$ cat src/rtl/rotate_left_iterative.sv
// Multi-cycle left rotator: rotates by at most STEP bits per clock; result valid ceil(r/STEP)+1 cycles after accept.
// One operand in flight; in_ready only in IDLE, result held in DONE until out_ready.
module rotate_left_iterative #(
  parameter int WIDTH          = 8,
  parameter int STEP           = 1,
  parameter int ROTATION_WIDTH = $clog2(WIDTH)
) (
  input  logic                      clock,
  input  logic                      resetn,
  input  logic                      in_valid,
  output logic                      in_ready,
  input  logic [WIDTH-1:0]          in_data,
  input  logic [ROTATION_WIDTH-1:0] in_rotation,
  output logic                      out_valid,
  input  logic                      out_ready,
  output logic [WIDTH-1:0]          out_data,
  output logic                      busy
);

  localparam int CW   = $clog2(WIDTH);
  localparam int MAXS = (STEP < WIDTH) ? STEP : WIDTH - 1;

  typedef enum logic [1:0] {IDLE, ROTATE, DONE} state_t;

  state_t           state;
  logic [WIDTH-1:0] data_q;
  logic [WIDTH-1:0] step_data;
  logic [CW-1:0]    remaining;
  logic [CW-1:0]    shift;
  logic [CW-1:0]    rot_mod;

  // Power-of-two widths reduce by truncation; anything else needs a true modulo.
  generate
    if (((1 << CW) == WIDTH) && (ROTATION_WIDTH <= CW)) begin : g_mod_pow2
      assign rot_mod = CW'(in_rotation);
    end else begin : g_mod_gen
      localparam int MW = ((ROTATION_WIDTH > CW) ? ROTATION_WIDTH : CW) + 1;
      logic [MW-1:0] rot_ext;
      assign rot_ext = MW'(in_rotation);
      assign rot_mod = CW'(rot_ext % MW'(WIDTH));
    end
  endgenerate

  assign shift = (remaining > CW'(MAXS)) ? CW'(MAXS) : remaining;

  always_comb begin
    step_data = data_q;
    for (int k = 1; k <= MAXS; k++) begin
      if (shift == CW'(k)) begin
        for (int i = 0; i < WIDTH; i++) begin
          step_data[(i + k) % WIDTH] = data_q[i];
        end
      end
    end
  end

  always_ff @(posedge clock or negedge resetn) begin
    if (!resetn) begin
      state     <= IDLE;
      data_q    <= '0;
      remaining <= '0;
      in_ready  <= 1'b1;
      out_valid <= 1'b0;
      busy      <= 1'b0;
    end else begin
      case (state)
        IDLE: begin
          if (in_valid) begin
            data_q    <= in_data;
            remaining <= rot_mod;
            in_ready  <= 1'b0;
            busy      <= 1'b1;
            if (rot_mod == '0) begin
              state     <= DONE;
              out_valid <= 1'b1;
            end else begin
              state <= ROTATE;
            end
          end
        end
        ROTATE: begin
          data_q    <= step_data;
          remaining <= remaining - shift;
          if (remaining == shift) begin
            state     <= DONE;
            out_valid <= 1'b1;
          end
        end
        DONE: begin
          if (out_ready) begin
            state     <= IDLE;
            out_valid <= 1'b0;
            busy      <= 1'b0;
            in_ready  <= 1'b1;
          end
        end
        default: begin
          state     <= IDLE;
          out_valid <= 1'b0;
          busy      <= 1'b0;
          in_ready  <= 1'b1;
        end
      endcase
    end
  end

  assign out_data = data_q;

endmodule

$ cat config.mk
export PLATFORM = asap7
export DESIGN_NAME = rotate_left_iterative
export DESIGN_NICKNAME = d
export VERILOG_FILES = /design/src/rtl/rotate_left_iterative.sv
export SDC_FILE = /design/constraint.sdc
export NUM_CORES = 1
export LEC_CHECK = 0
export ABC_CLOCK_PERIOD_IN_PS = 165
export BUFFER_PORTS_ARGS = -buffer_cell BUFx2_ASAP7_75t_R
export CORE_MARGIN = 3
export CORE_UTILIZATION = 35
export CORNER = BC
export DETAILED_ROUTE_END_ITERATION = 7
export PLACE_DENSITY = 0.57
export SLEW_MARGIN = 20
export SYNTH_ARGS = -nofsm -noshare
export SYNTH_HDL_FRONTEND = slang
export SYNTH_SLANG_ARGS = --single-unit
$ cat constraint.sdc
# times in ps, capacitances in fF
create_clock -name clock -period 165 [get_ports clock]
set_clock_uncertainty 15 [all_clocks]
set_input_delay 16.5 -clock clock [delete_from_list [all_inputs] [get_ports clock]]
set_output_delay 16.5 -clock clock [all_outputs]
set_load 0.5 [all_outputs]
==> metrics.csv, run 1 <==
stage;metric;value;unit
finish;diodes;0;
cts;htreeDepth;1;
worst_setup_path;critPathCaptureType;flop;
yosys;synth_flop_cell;DFFASRHQNx1;
timing;fmax;6340;MHz
drt;via_count;1172;
drt;via_per_inst;5.53;
place;portBuffers;25;
power;powerDensity;54500;nW/um2
timing;hold_viol;0;
floorplan;coreArea;36.6;um2
finish;drive_gt1_frac;0.464;
floorplan;die_area;148;um2
drt;drc;0;
drt;ant_nets;0;
timing;setup_tns;0;ps
worst_setup_path;crit_fanout;4;
cts;clk_latency;32;ps
yosys;synth_cell_types;21;
timing;relSlewSlack;0.829;
finish;final_common_cell;BUFx2;
worst_setup_path;critPathMaxStageDelay;54;ps
floorplan;boundaryPins;26;
timing;fin_crit_sh;0.956;
yosys;synth_top_area_frac;0.453;
timing;drv_slew;0;
floorplan;start_util;0.366;
drt;wl_per_cell;1.63;um
timing;rsz0062_at_grt;false;
place;dpl.hpwl;272;um
yosys;synth-seq-area-share;0.453;
global_route;grt_pass1_vias;1082;
yosys;post-synth-top-area-cell;DFFASRHQNx1;
worst_setup_path;worstPathArrival;165;ps
cts;root_buffer;BUFx2;
timing;min_period;158;ps
worst_setup_path;critPathKind;flop to flop;
place;gp_congestion;0.483;
power;power;0.00106;W
yosys;syn-instance-count;101;
drt;drt-initial-drc-count;41;
cts;clock_path_buffers;2;
run_status;outcome;finished clean;
worst_setup_path;path_cells;INVx3 > BUFx3 > AND4x1 > AO21x1 > AO22x2;
drt;drt-pass1-iter-count;2;
power;leakage;9.48;nW
finish;mostFrequentLayoutCells;43 x BUFx2, 22 x AO21x1, 16 x INVx1, 16 x DFFASRHQNx1, 16 x TIEHIx1;
power;irDropWorstVdd;12.3;mV
yosys;post_synth.cell_area_avg;0.133;um2
drt;drt-total-wl;346;um
global_route;grt_pass1_wl;536;um
global_route;grt_usage;0.0281;
floorplan;fp.dieW;12.2;um
yosys;synthTopCellsByArea;DFFASRHQNx1 45%, AO21x1 14%, OA21x2 7.6%, AND3x1 5.9%, INVx1 5.2%;
timing;worst_pin_slew;54.6;ps
global_route;grt_max_degree;17;
yosys;yosys_warnings;1;
job;maxCapViolCount;0;
cts;clock_sinks;16;
timing;setup_viol;0;
hold_path;min_path_type;input pin to flop;
cts;cts_tree;built;
cts;clk_pin_slew;22;ps
cts;cts_made_buffers;3;
yosys;async_flop_share;1.00;
worst_setup_path;startpoint_type;flop;
floorplan;rows;22;
yosys;ys_seq_elements;16;
finish;area_delta_synth_final;45.4;%
global_route;grt_overflow;0;
yosys;netlist_area;13.4;um2
worst_setup_path;cp_slowest_cell;DFFASRHQNx1;
worst_setup_path;cp.required;172;ps
finish;nets;184;
floorplan;die_y;12.2;um
[cell usage after synthesis (all sizes together), types with 2 or more instances]
| master | number |
|---|---|
| AO21 | 22 |
| INV | 17 |
| DFFASRHQN | 16 |
| OA21 | 10 |
| AND3 | 9 |
| BUF | 5 |
| NAND2 | 5 |
| AO32 | 4 |
| NOR2 | 2 |
| OR2 | 2 |
| OR3 | 2 |
[worst max-delay path, delay by kind of cell, from the launching register on]
family / cells / cell delay (ps)
AND/OR/NAND/NOR: 1 / 22
AO/OA/AOI/OAI: 2 / 28
flip-flops: 1 / 54
buffers and inverters: 2 / 28
[power breakdown]
part	total [W]	internal, W	switching [W]
registers	0.000299	0.000259	0.0000401
logic	0.000660	0.000361	0.000298
clock network	0.000101	0.0000518	0.0000492
[state kept, by name, indices dropped and copies added (netlist names)]
register / cells
busy: 1
in_ready: 1
out_data: 8
out_valid: 1
remaining: 3
state: 2
[kinds of logic (layout without fill, tap and decap cells)]
| group | Yosys count | count (layout) | synth area share |
|---|---|---|---|
| other cells | 1 | 16 | 0.00327 |
| simple gates | 22 | 22 | 0.154 |
| buf+inv | 22 | 73 | 0.0959 |
| flops | 16 | 16 | 0.453 |
| compound gates | 40 | 41 | 0.294 |
[final timing paths]
path,slack (ps),endpoint,cells past startpoint,from
min in group asynchronous,6,out_data[1]$_DFFE_PN0P_,4,resetn
worst min-delay path,1,busy$_DFFE_PN0P_,4,out_ready
worst min register to register,32,out_valid$_DFFE_PN0P_,2,out_valid$_DFFE_PN0P_
worst max-delay path,7,remaining[1]$_DFFE_PN0P_,5,state[0]$_DFFE_PN0P_
max in group asynchronous,99,in_ready$_DFFE_PN1P_,4,resetn
worst max register to register,7,remaining[1]$_DFFE_PN0P_,5,state[0]$_DFFE_PN0P_
[layer usage]
metal | track usage | routed length, um
M2 | 0.0565 | 131
M3 | 0.0491 | 150
M4 | 0.0197 | 46
M5 | 0.0135 | 18
M6 | 0 | 0
M7 | 0 | 0
[what timing repair did]
| action | 4_1_cts | 5_1_grt |
|---|---|---|
| setup buffers | 0 | 2 |
| endpoints found under the hold margin | 30 | 0 |
| hold buffers | 15 | 0 |
| resized for setup | 0 | 2 |
| setup endpoints to repair | 0 | 10 |
[cell type report]
type / instances / area, um2
fillers: 212 / 17.1
multi-input cells: 63 / 6.17
flip-flops and latches: 16 / 6.07
repair buffers: 52 / 4.08
well taps: 44 / 1.28
inverters: 17 / 0.773
tie cells: 16 / 0.700
clock buffers: 4 / 0.394
[metrics by stage]
| step | worst slack, ps | util | area, um2 | cells | hold slack [ps] |
|---|---|---|---|---|---|
| floorplan | 1.58 | - | 14.0 | 116 | -24.3 |
| global placement | 5.75 | 0.482 | 17.6 | 190 | 8.72 |
| detailed placement | 4.41 | 0.482 | 17.6 | 190 | 8.74 |
| CTS | 1.31 | 0.523 | 19.1 | 209 | 0.618 |
| global route | 4.29 | 0.532 | 19.5 | 212 | 0.204 |
| finish | 7.18 | 0.532 | 19.5 | 212 | 1.17 |
Power figures use the tool's default switching activity.
==> run 2: changes to the inputs <==
- ABC_CLOCK_PERIOD_IN_PS: 165 -> 150
- PLACE_DENSITY: 0.57 -> 0.55
- REMOVE_ABC_BUFFERS: default -> 1
- clock period: 165 -> 150 ps (I/O delays scaled with it)
==> run 2 against run 1 <==
Against the previous run: the flow now finishes with violations (setup timing); die area is the same; worst hold slack better by 0.070 ps; highest routed layer unchanged; via count did not move; global-route usage shrank 0.050 points; sequential power rose by 8.7%; maximum frequency is 2.8% lower.
==> metrics.csv, run 2 (synthesis results as in run 1) <==
stage;metric;value;unit;change
run_status;outcome;finished, violations left;;
run_status;violations;setup timing;;
timing;fin_ws;-12.4;ps;-19.6 ps
power;leakage;9.65;nW;+1.9%
worst_setup_path;cp_slowest_cell;DFFASRHQNx1;;
floorplan;rows;22;;unchanged
drt;drt-initial-drc-count;33;;-20%
drt;via_count;1172;;unchanged
timing;drv_slew;0;;unchanged
timing;relSlewSlack;0.823;;-0.00606
cts;clk_latency;33;ps;about the same
worst_setup_path;critPathMaxStageDelay;53;ps;about the same
power;irDropWorstVdd;14.1;mV;+15%
finish;drive_gt1_frac;0.462;;-0.00230
cts;cts_tree;built;;
worst_setup_path;cp.required;156;ps;-16 ps
floorplan;boundaryPins;26;;unchanged
finish;nFillCells;221;;+4.2%
cts;cts_made_buffers;3;;unchanged
drt;m3_length;156;um;+4.0%
timing;hold_viol;0;;unchanged
drt;wl_per_cell;1.59;um;-2.8%
worst_setup_path;crit_fanout;8;;+4
place;gp_congestion;0.480;;-0.56%
timing;min_period;162;ps;+4.62 ps
floorplan;coreArea;36.6;um2;unchanged
floorplan;die_area;148;um2;unchanged
floorplan;fp.dieW;12.2;um;unchanged
drt;drt-m2-wl;133;um;+1.5%
worst_setup_path;rrSetupSlack;-12;ps;-20 ps
worst_setup_path;timing.rr.start;state[0]$_DFFE_PN0P_;;
timing;fmax;6160;MHz;-2.8%
job;maxCapViolCount;0;;unchanged
worst_setup_path;worstPathArrival;169;ps;+4 ps
drt;drt-total-wl;341;um;-1.4%
place;dpl.hpwl;267;um;-1.7%
worst_setup_path;crit_family;flip-flops;;
finish;fin_cells;215;;+1.4%
timing;setup_tns;-139;ps;-139 ps
drt;via_per_inst;5.45;;-1.4%
worst_setup_path;startpoint_type;flop;;
hold_path;min_path_type;input pin to flop;;
cts;htreeDepth;1;;unchanged
worst_setup_path;cpMostUsedCell;OA21x2;;
timing;setup_viol;16;;+16
finish;nets;187;;+1.6%
worst_setup_path;critPathKind;flop to flop;;
worst_setup_path;path_cells;INVx3 > OA21x2 > BUFx6f > AO21x1 > OA21x2;;
cts;clock_path_buffers;2;;unchanged
worst_setup_path;worst-path-stages;5;;unchanged
finish;final_common_cell;BUFx2;;
worst_setup_path;critPathCaptureType;flop;;
timing;fin_crit_sh;1.08;;+0.126
global_route;grt_max_degree;17;;unchanged
drt;drc;0;;unchanged
drt;wl_m4;34;um;-26%
finish;largest_reg_flops;8;;unchanged
cts;clock_sinks;16;;unchanged
global_route;grt_pass1_wl;532;um;-0.75%
timing;rsz0062_at_grt;true;;
global_route;grt_overflow;0;;unchanged
worst_setup_path;crit_path_end;out_data[1]$_DFFE_PN0P_;;
floorplan;die_y;12.2;um;unchanged
global_route;grt_pass1_vias;1137;;+5.1%
finish;diodes;0;;unchanged
finish;multiInputGateArea;6.05;um2;-1.9%
place;dp.cells;191;;+0.53%
drt;ant_nets;0;;unchanged
worst_setup_path;cp_num_buf_inv;2;;unchanged
worst_setup_path;crit_start;state[0]$_DFFE_PN0P_;;
power;powerDensity;59800;nW/um2;+9.8%
finish;regArea;6.07;um2;unchanged
timing;worst_pin_slew;56.5;ps;+1.94 ps
worst_setup_path;timing.rr.end;out_data[1]$_DFFE_PN0P_;;
place;portBuffers;25;;unchanged
cts;clk_pin_slew;22;ps;about the same
drt;drt-pass1-iter-count;2;;unchanged
cts;root_buffer;BUFx2;;
finish;area_delta_synth_final;47.6;%;
floorplan;start_util;0.366;;unchanged
global_route;grt_usage;0.0276;;-0.000505
finish;mostFrequentLayoutCells;45 x BUFx2, 22 x AO21x1, 16 x INVx1, 16 x DFFASRHQNx1, 16 x TIEHIx1;;
worst_setup_path;r2r_cells;5;;unchanged
run 2: cell types whose count changed in the layout (fill, tap and decap cells not counted):
cell and change:
NAND2x1 +1, BUFx4f +1, OA21x2 -1, AND2x2 -1, BUFx6f +1, NAND2x2 -1
BUFx2 +2, AND2x4 +1, OR3x1 +1, OR3x2 -1
run 2: metal layers:
| layer | vias to the layer above | share of wire | GRT usage |
|---|---|---|---|
| M7 | - | 0 | 0 |
| M6 | 0 | 0 | 0 |
| M5 | 0 | 0.047 | 0.0105 |
| M4 | 14 | 0.10 | 0.0165 |
| M3 | 54 | 0.46 | 0.0526 |
| M2 | 635 | 0.39 | 0.0553 |
| M1 | 469 | - | - |
run 2: tightest hold or removal path, cell delays in order:
cell	delay (ps)
BUFx2	10
BUFx2	16
AO32x1	17
INVx1	5
run 2: worst min path at each step:
stage              from                 endpoint  slack [ps]  cells after the start
6_report       in_valid     in_ready$_DFFE_PN1P_           1                      4
5_1_grt        in_valid     in_ready$_DFFE_PN1P_         0.7                      4
4_1_cts        in_valid     in_ready$_DFFE_PN1P_         0.5                      4
3_5_place_dp     resetn  out_data[5]$_DFFE_PN0P_           7                      1
3_3_place_gp     resetn  out_data[6]$_DFFE_PN0P_           7                      1
2_1_floorplan    resetn     in_ready$_DFFE_PN1P_         -26                      0
run 2: report_power, final:
part	total, W	switching (W)	internal (W)
Sequential	0.000325	0.0000403	0.000285
Clock	0.000111	0.0000538	0.0000570
Combinational	0.000745	0.000329	0.000416
run 2: repair_timing:
item | CTS | global route
resized for setup | 4 | 0
pin swaps | 5 | 3
endpoints found under the hold margin | 30 | 0
gates cloned | 0 | 0
hold buffers | 17 | 0
setup buffers | 2 | 1
endpoints found under the setup margin | 15 | 16
run 2: cell type report:
cell class,instances,area share
Tap cell,44,0.0649
Inverter,17,0.0391
Tie cell,16,0.0354
Sequential cell,16,0.307
Clock buffer,4,0.0199
Multi-Input combinational cell,62,0.306
Timing Repair Buffer,56,0.227
run 2: metrics by stage:
stage	worst slack (ps)	power [W]	util	instance area, um2	hold slack (ps)
floorplan	-44.3	0.000819	-	13.5	-25.8
global placement	-11.1	0.00104	0.484	17.7	7.09
detailed placement	-14.2	0.00104	0.484	17.7	7.23
CTS	-12.6	0.00119	0.538	19.7	0.473
global route	-17.4	0.00123	0.540	19.8	0.718
finish	-12.4	0.00118	0.540	19.8	1.24
==> run 3: changes to the inputs <==
- GPL_TIMING_DRIVEN: default -> 0
==> run 3 against run 2 <==
Against the previous run: the run still ends with setup timing unresolved; worst hold slack worse by 0.82 ps; highest routed layer unchanged; design area rose by 3.2%; die area stayed put; global-route usage up 0.34 points; largest cell class unchanged; clock power is essentially flat.
==> metrics.csv, run 3 (synthesis results as in run 1) <==
stage;metric;value;unit;change
timing;setup_viol;15;;-1
timing;drv_slew;0;;unchanged
power;powerDensity;61800;nW/um2;+3.3%
global_route;grt_usage;0.0310;;+0.00340
cts;clock_path_buffers;2;;unchanged
cts;clock_sinks;16;;unchanged
drt;wl_per_cell;1.72;um;+8.2%
drt;drt-pass1-iter-count;2;;unchanged
hold_path;min_path_type;input pin to flop;;
timing;relSlewSlack;0.821;;-0.00236
floorplan;start_util;0.366;;unchanged
drt;drc;0;;unchanged
timing;min_period;168;ps;+5.67 ps
timing;fin_ws;-18.1;ps;-5.67 ps
timing;holdWs;0.424;ps;-0.820 ps
finish;largest_reg_flops;8;;unchanged
cts;htreeDepth;1;;unchanged
cts;cts_made_buffers;3;;unchanged
power;leakage;10.4;nW;+7.5%
place;dpl.hpwl;250;um;-6.4%
finish;nets;191;;+2.1%
run_status;outcome;finished, violations left;;
place;dp.cells;180;;-5.8%
cts;cts_tree;built;;
finish;final_common_cell;BUFx2;;
finish;mostFrequentLayoutCells;43 x BUFx2, 22 x AO21x1, 16 x INVx1, 16 x DFFASRHQNx1, 16 x TIEHIx1;;
worst_setup_path;startpoint_type;flop;;
timing;fin_crit_sh;1.12;;+0.0378
finish;final_core_util;0.557;;+0.0171
floorplan;die_area;148;um2;unchanged
place;portBuffers;25;;unchanged
drt;drt-initial-drc-count;20;;-39%
timing;fmax;5950;MHz;-3.4%
global_route;grt_pass1_wl;587;um;+10%
finish;diodes;0;;unchanged
worst_setup_path;critPathCaptureType;flop;;
floorplan;boundaryPins;26;;unchanged
power;irDropWorstVdd;13.0;mV;-7.6%
floorplan;rows;22;;unchanged
job;maxCapViolCount;0;;unchanged
worst_setup_path;critPathKind;flop to flop;;
worst_setup_path;cp.required;156;ps;about the same
drt;ant_nets;0;;unchanged
global_route;grt_max_degree;17;;unchanged
floorplan;fp.dieW;12.2;um;unchanged
run_status;violations;setup timing;;
global_route;grt_overflow;0;;unchanged
worst_setup_path;worstPathArrival;174;ps;+6 ps
cts;clk_pin_slew;23;ps;about the same
cts;root_buffer;BUFx2;;
drt;via_per_inst;5.58;;+2.4%
timing;worst_pin_slew;57.3;ps;+0.757 ps
timing;hold_viol;0;;unchanged
finish;drive_gt1_frac;0.480;;+0.0180
finish;nFillCells;210;;-5.0%
floorplan;die_y;12.2;um;unchanged
cts;clk_latency;33;ps;about the same
finish;fin_cells;219;;+1.9%
floorplan;coreArea;36.6;um2;unchanged
worst_setup_path;crit_fanout;8;;unchanged
place;dp_slack;-66.0;ps;-51.7 ps
timing;rsz0062_at_grt;true;;
drt;via_count;1223;;+4.4%
drt;drt-total-wl;376;um;+10%
place;gp_congestion;0.479;;-0.25%
finish;regArea;6.07;um2;unchanged
finish;area_delta_synth_final;52.3;%;
global_route;grt_pass1_vias;1186;;+4.3%
finish;multiInputGateArea;6.07;um2;+0.24%
==> run 3: path summary, 6_finish.rpt <==
check | start | to | slack (ps) | cells after the start
max | state[0]$_DFFE_PN0P_ | out_data[1]$_DFFE_PN0P_ | -18 | 4
min | in_valid | in_ready$_DFFE_PN1P_ | 0.4 | 4
max reg2reg | state[0]$_DFFE_PN0P_ | out_data[1]$_DFFE_PN0P_ | -18 | 4
min reg2reg | out_valid$_DFFE_PN0P_ | out_valid$_DFFE_PN0P_ | 32 | 2
max in group asynchronous | resetn | in_ready$_DFFE_PN1P_ | 83 | 4
min in group asynchronous | resetn | out_data[7]$_DFFE_PN0P_ | 4 | 4
==> run 3: final cells by class <==
type                       count  share of cell area
inverter                      17              0.0379
multi-input combinational     62               0.298
sequential                    16               0.298
timing repair buffer          60               0.250
tie                           16              0.0343
tap                           44              0.0629
clock buffer                   4              0.0193
==> run 3: routing by layer <==
| layer | routed length [um] | vias up | track usage |
|---|---|---|---|
| M2 | 142 | 666 | 0.0616 |
| M6 | 0 | 0 | 0 |
| M1 | - | 477 | - |
| M4 | 38 | 16 | 0.0162 |
| M3 | 176 | 64 | 0.0586 |
| M7 | 0 | - | 0 |
| M5 | 20 | 0 | 0.0154 |
==> run 3: per-stage QoR <==
step / cell area [um2] / setup TNS (ps) / power [W]
6_report: 20.4 / -202 / 0.00126
5_1_grt: 20.4 / -254 / 0.00131
4_1_cts: 20.3 / -205 / 0.00125
3_5_place_dp: 16.6 / -791 / 0.000954
3_3_place_gp: 16.6 / -810 / 0.000951
2_1_floorplan: 13.5 / -510 / 0.000819
==> run 3: report_power, final <==
part / internal (W) / total [W] / leakage, nW / switching (W)
logic: 0.000469 / 0.000817 / 8.20 / 0.000347
clock network: 0.0000570 / 0.000113 / 0.283 / 0.0000556
registers: 0.000285 / 0.000329 / 1.90 / 0.0000442
==> run 3: worst max-delay path, cell delays in order (launching register included) <==
cell	delay, ps
DFFASRHQNx1	54
BUFx3	20
OR3x2	29
NAND2x2	18
OA21x2	19
==> run 3: what timing repair did <==
action                                  in CTS  in global routing
pin swaps                                   12                  3
hold buffers                                15                  0
endpoints found under the hold margin       30                  0
resized for setup                            7                  1
setup buffers                               19                  1
endpoints found under the setup margin      16                 15
gates cloned                                 0                  0
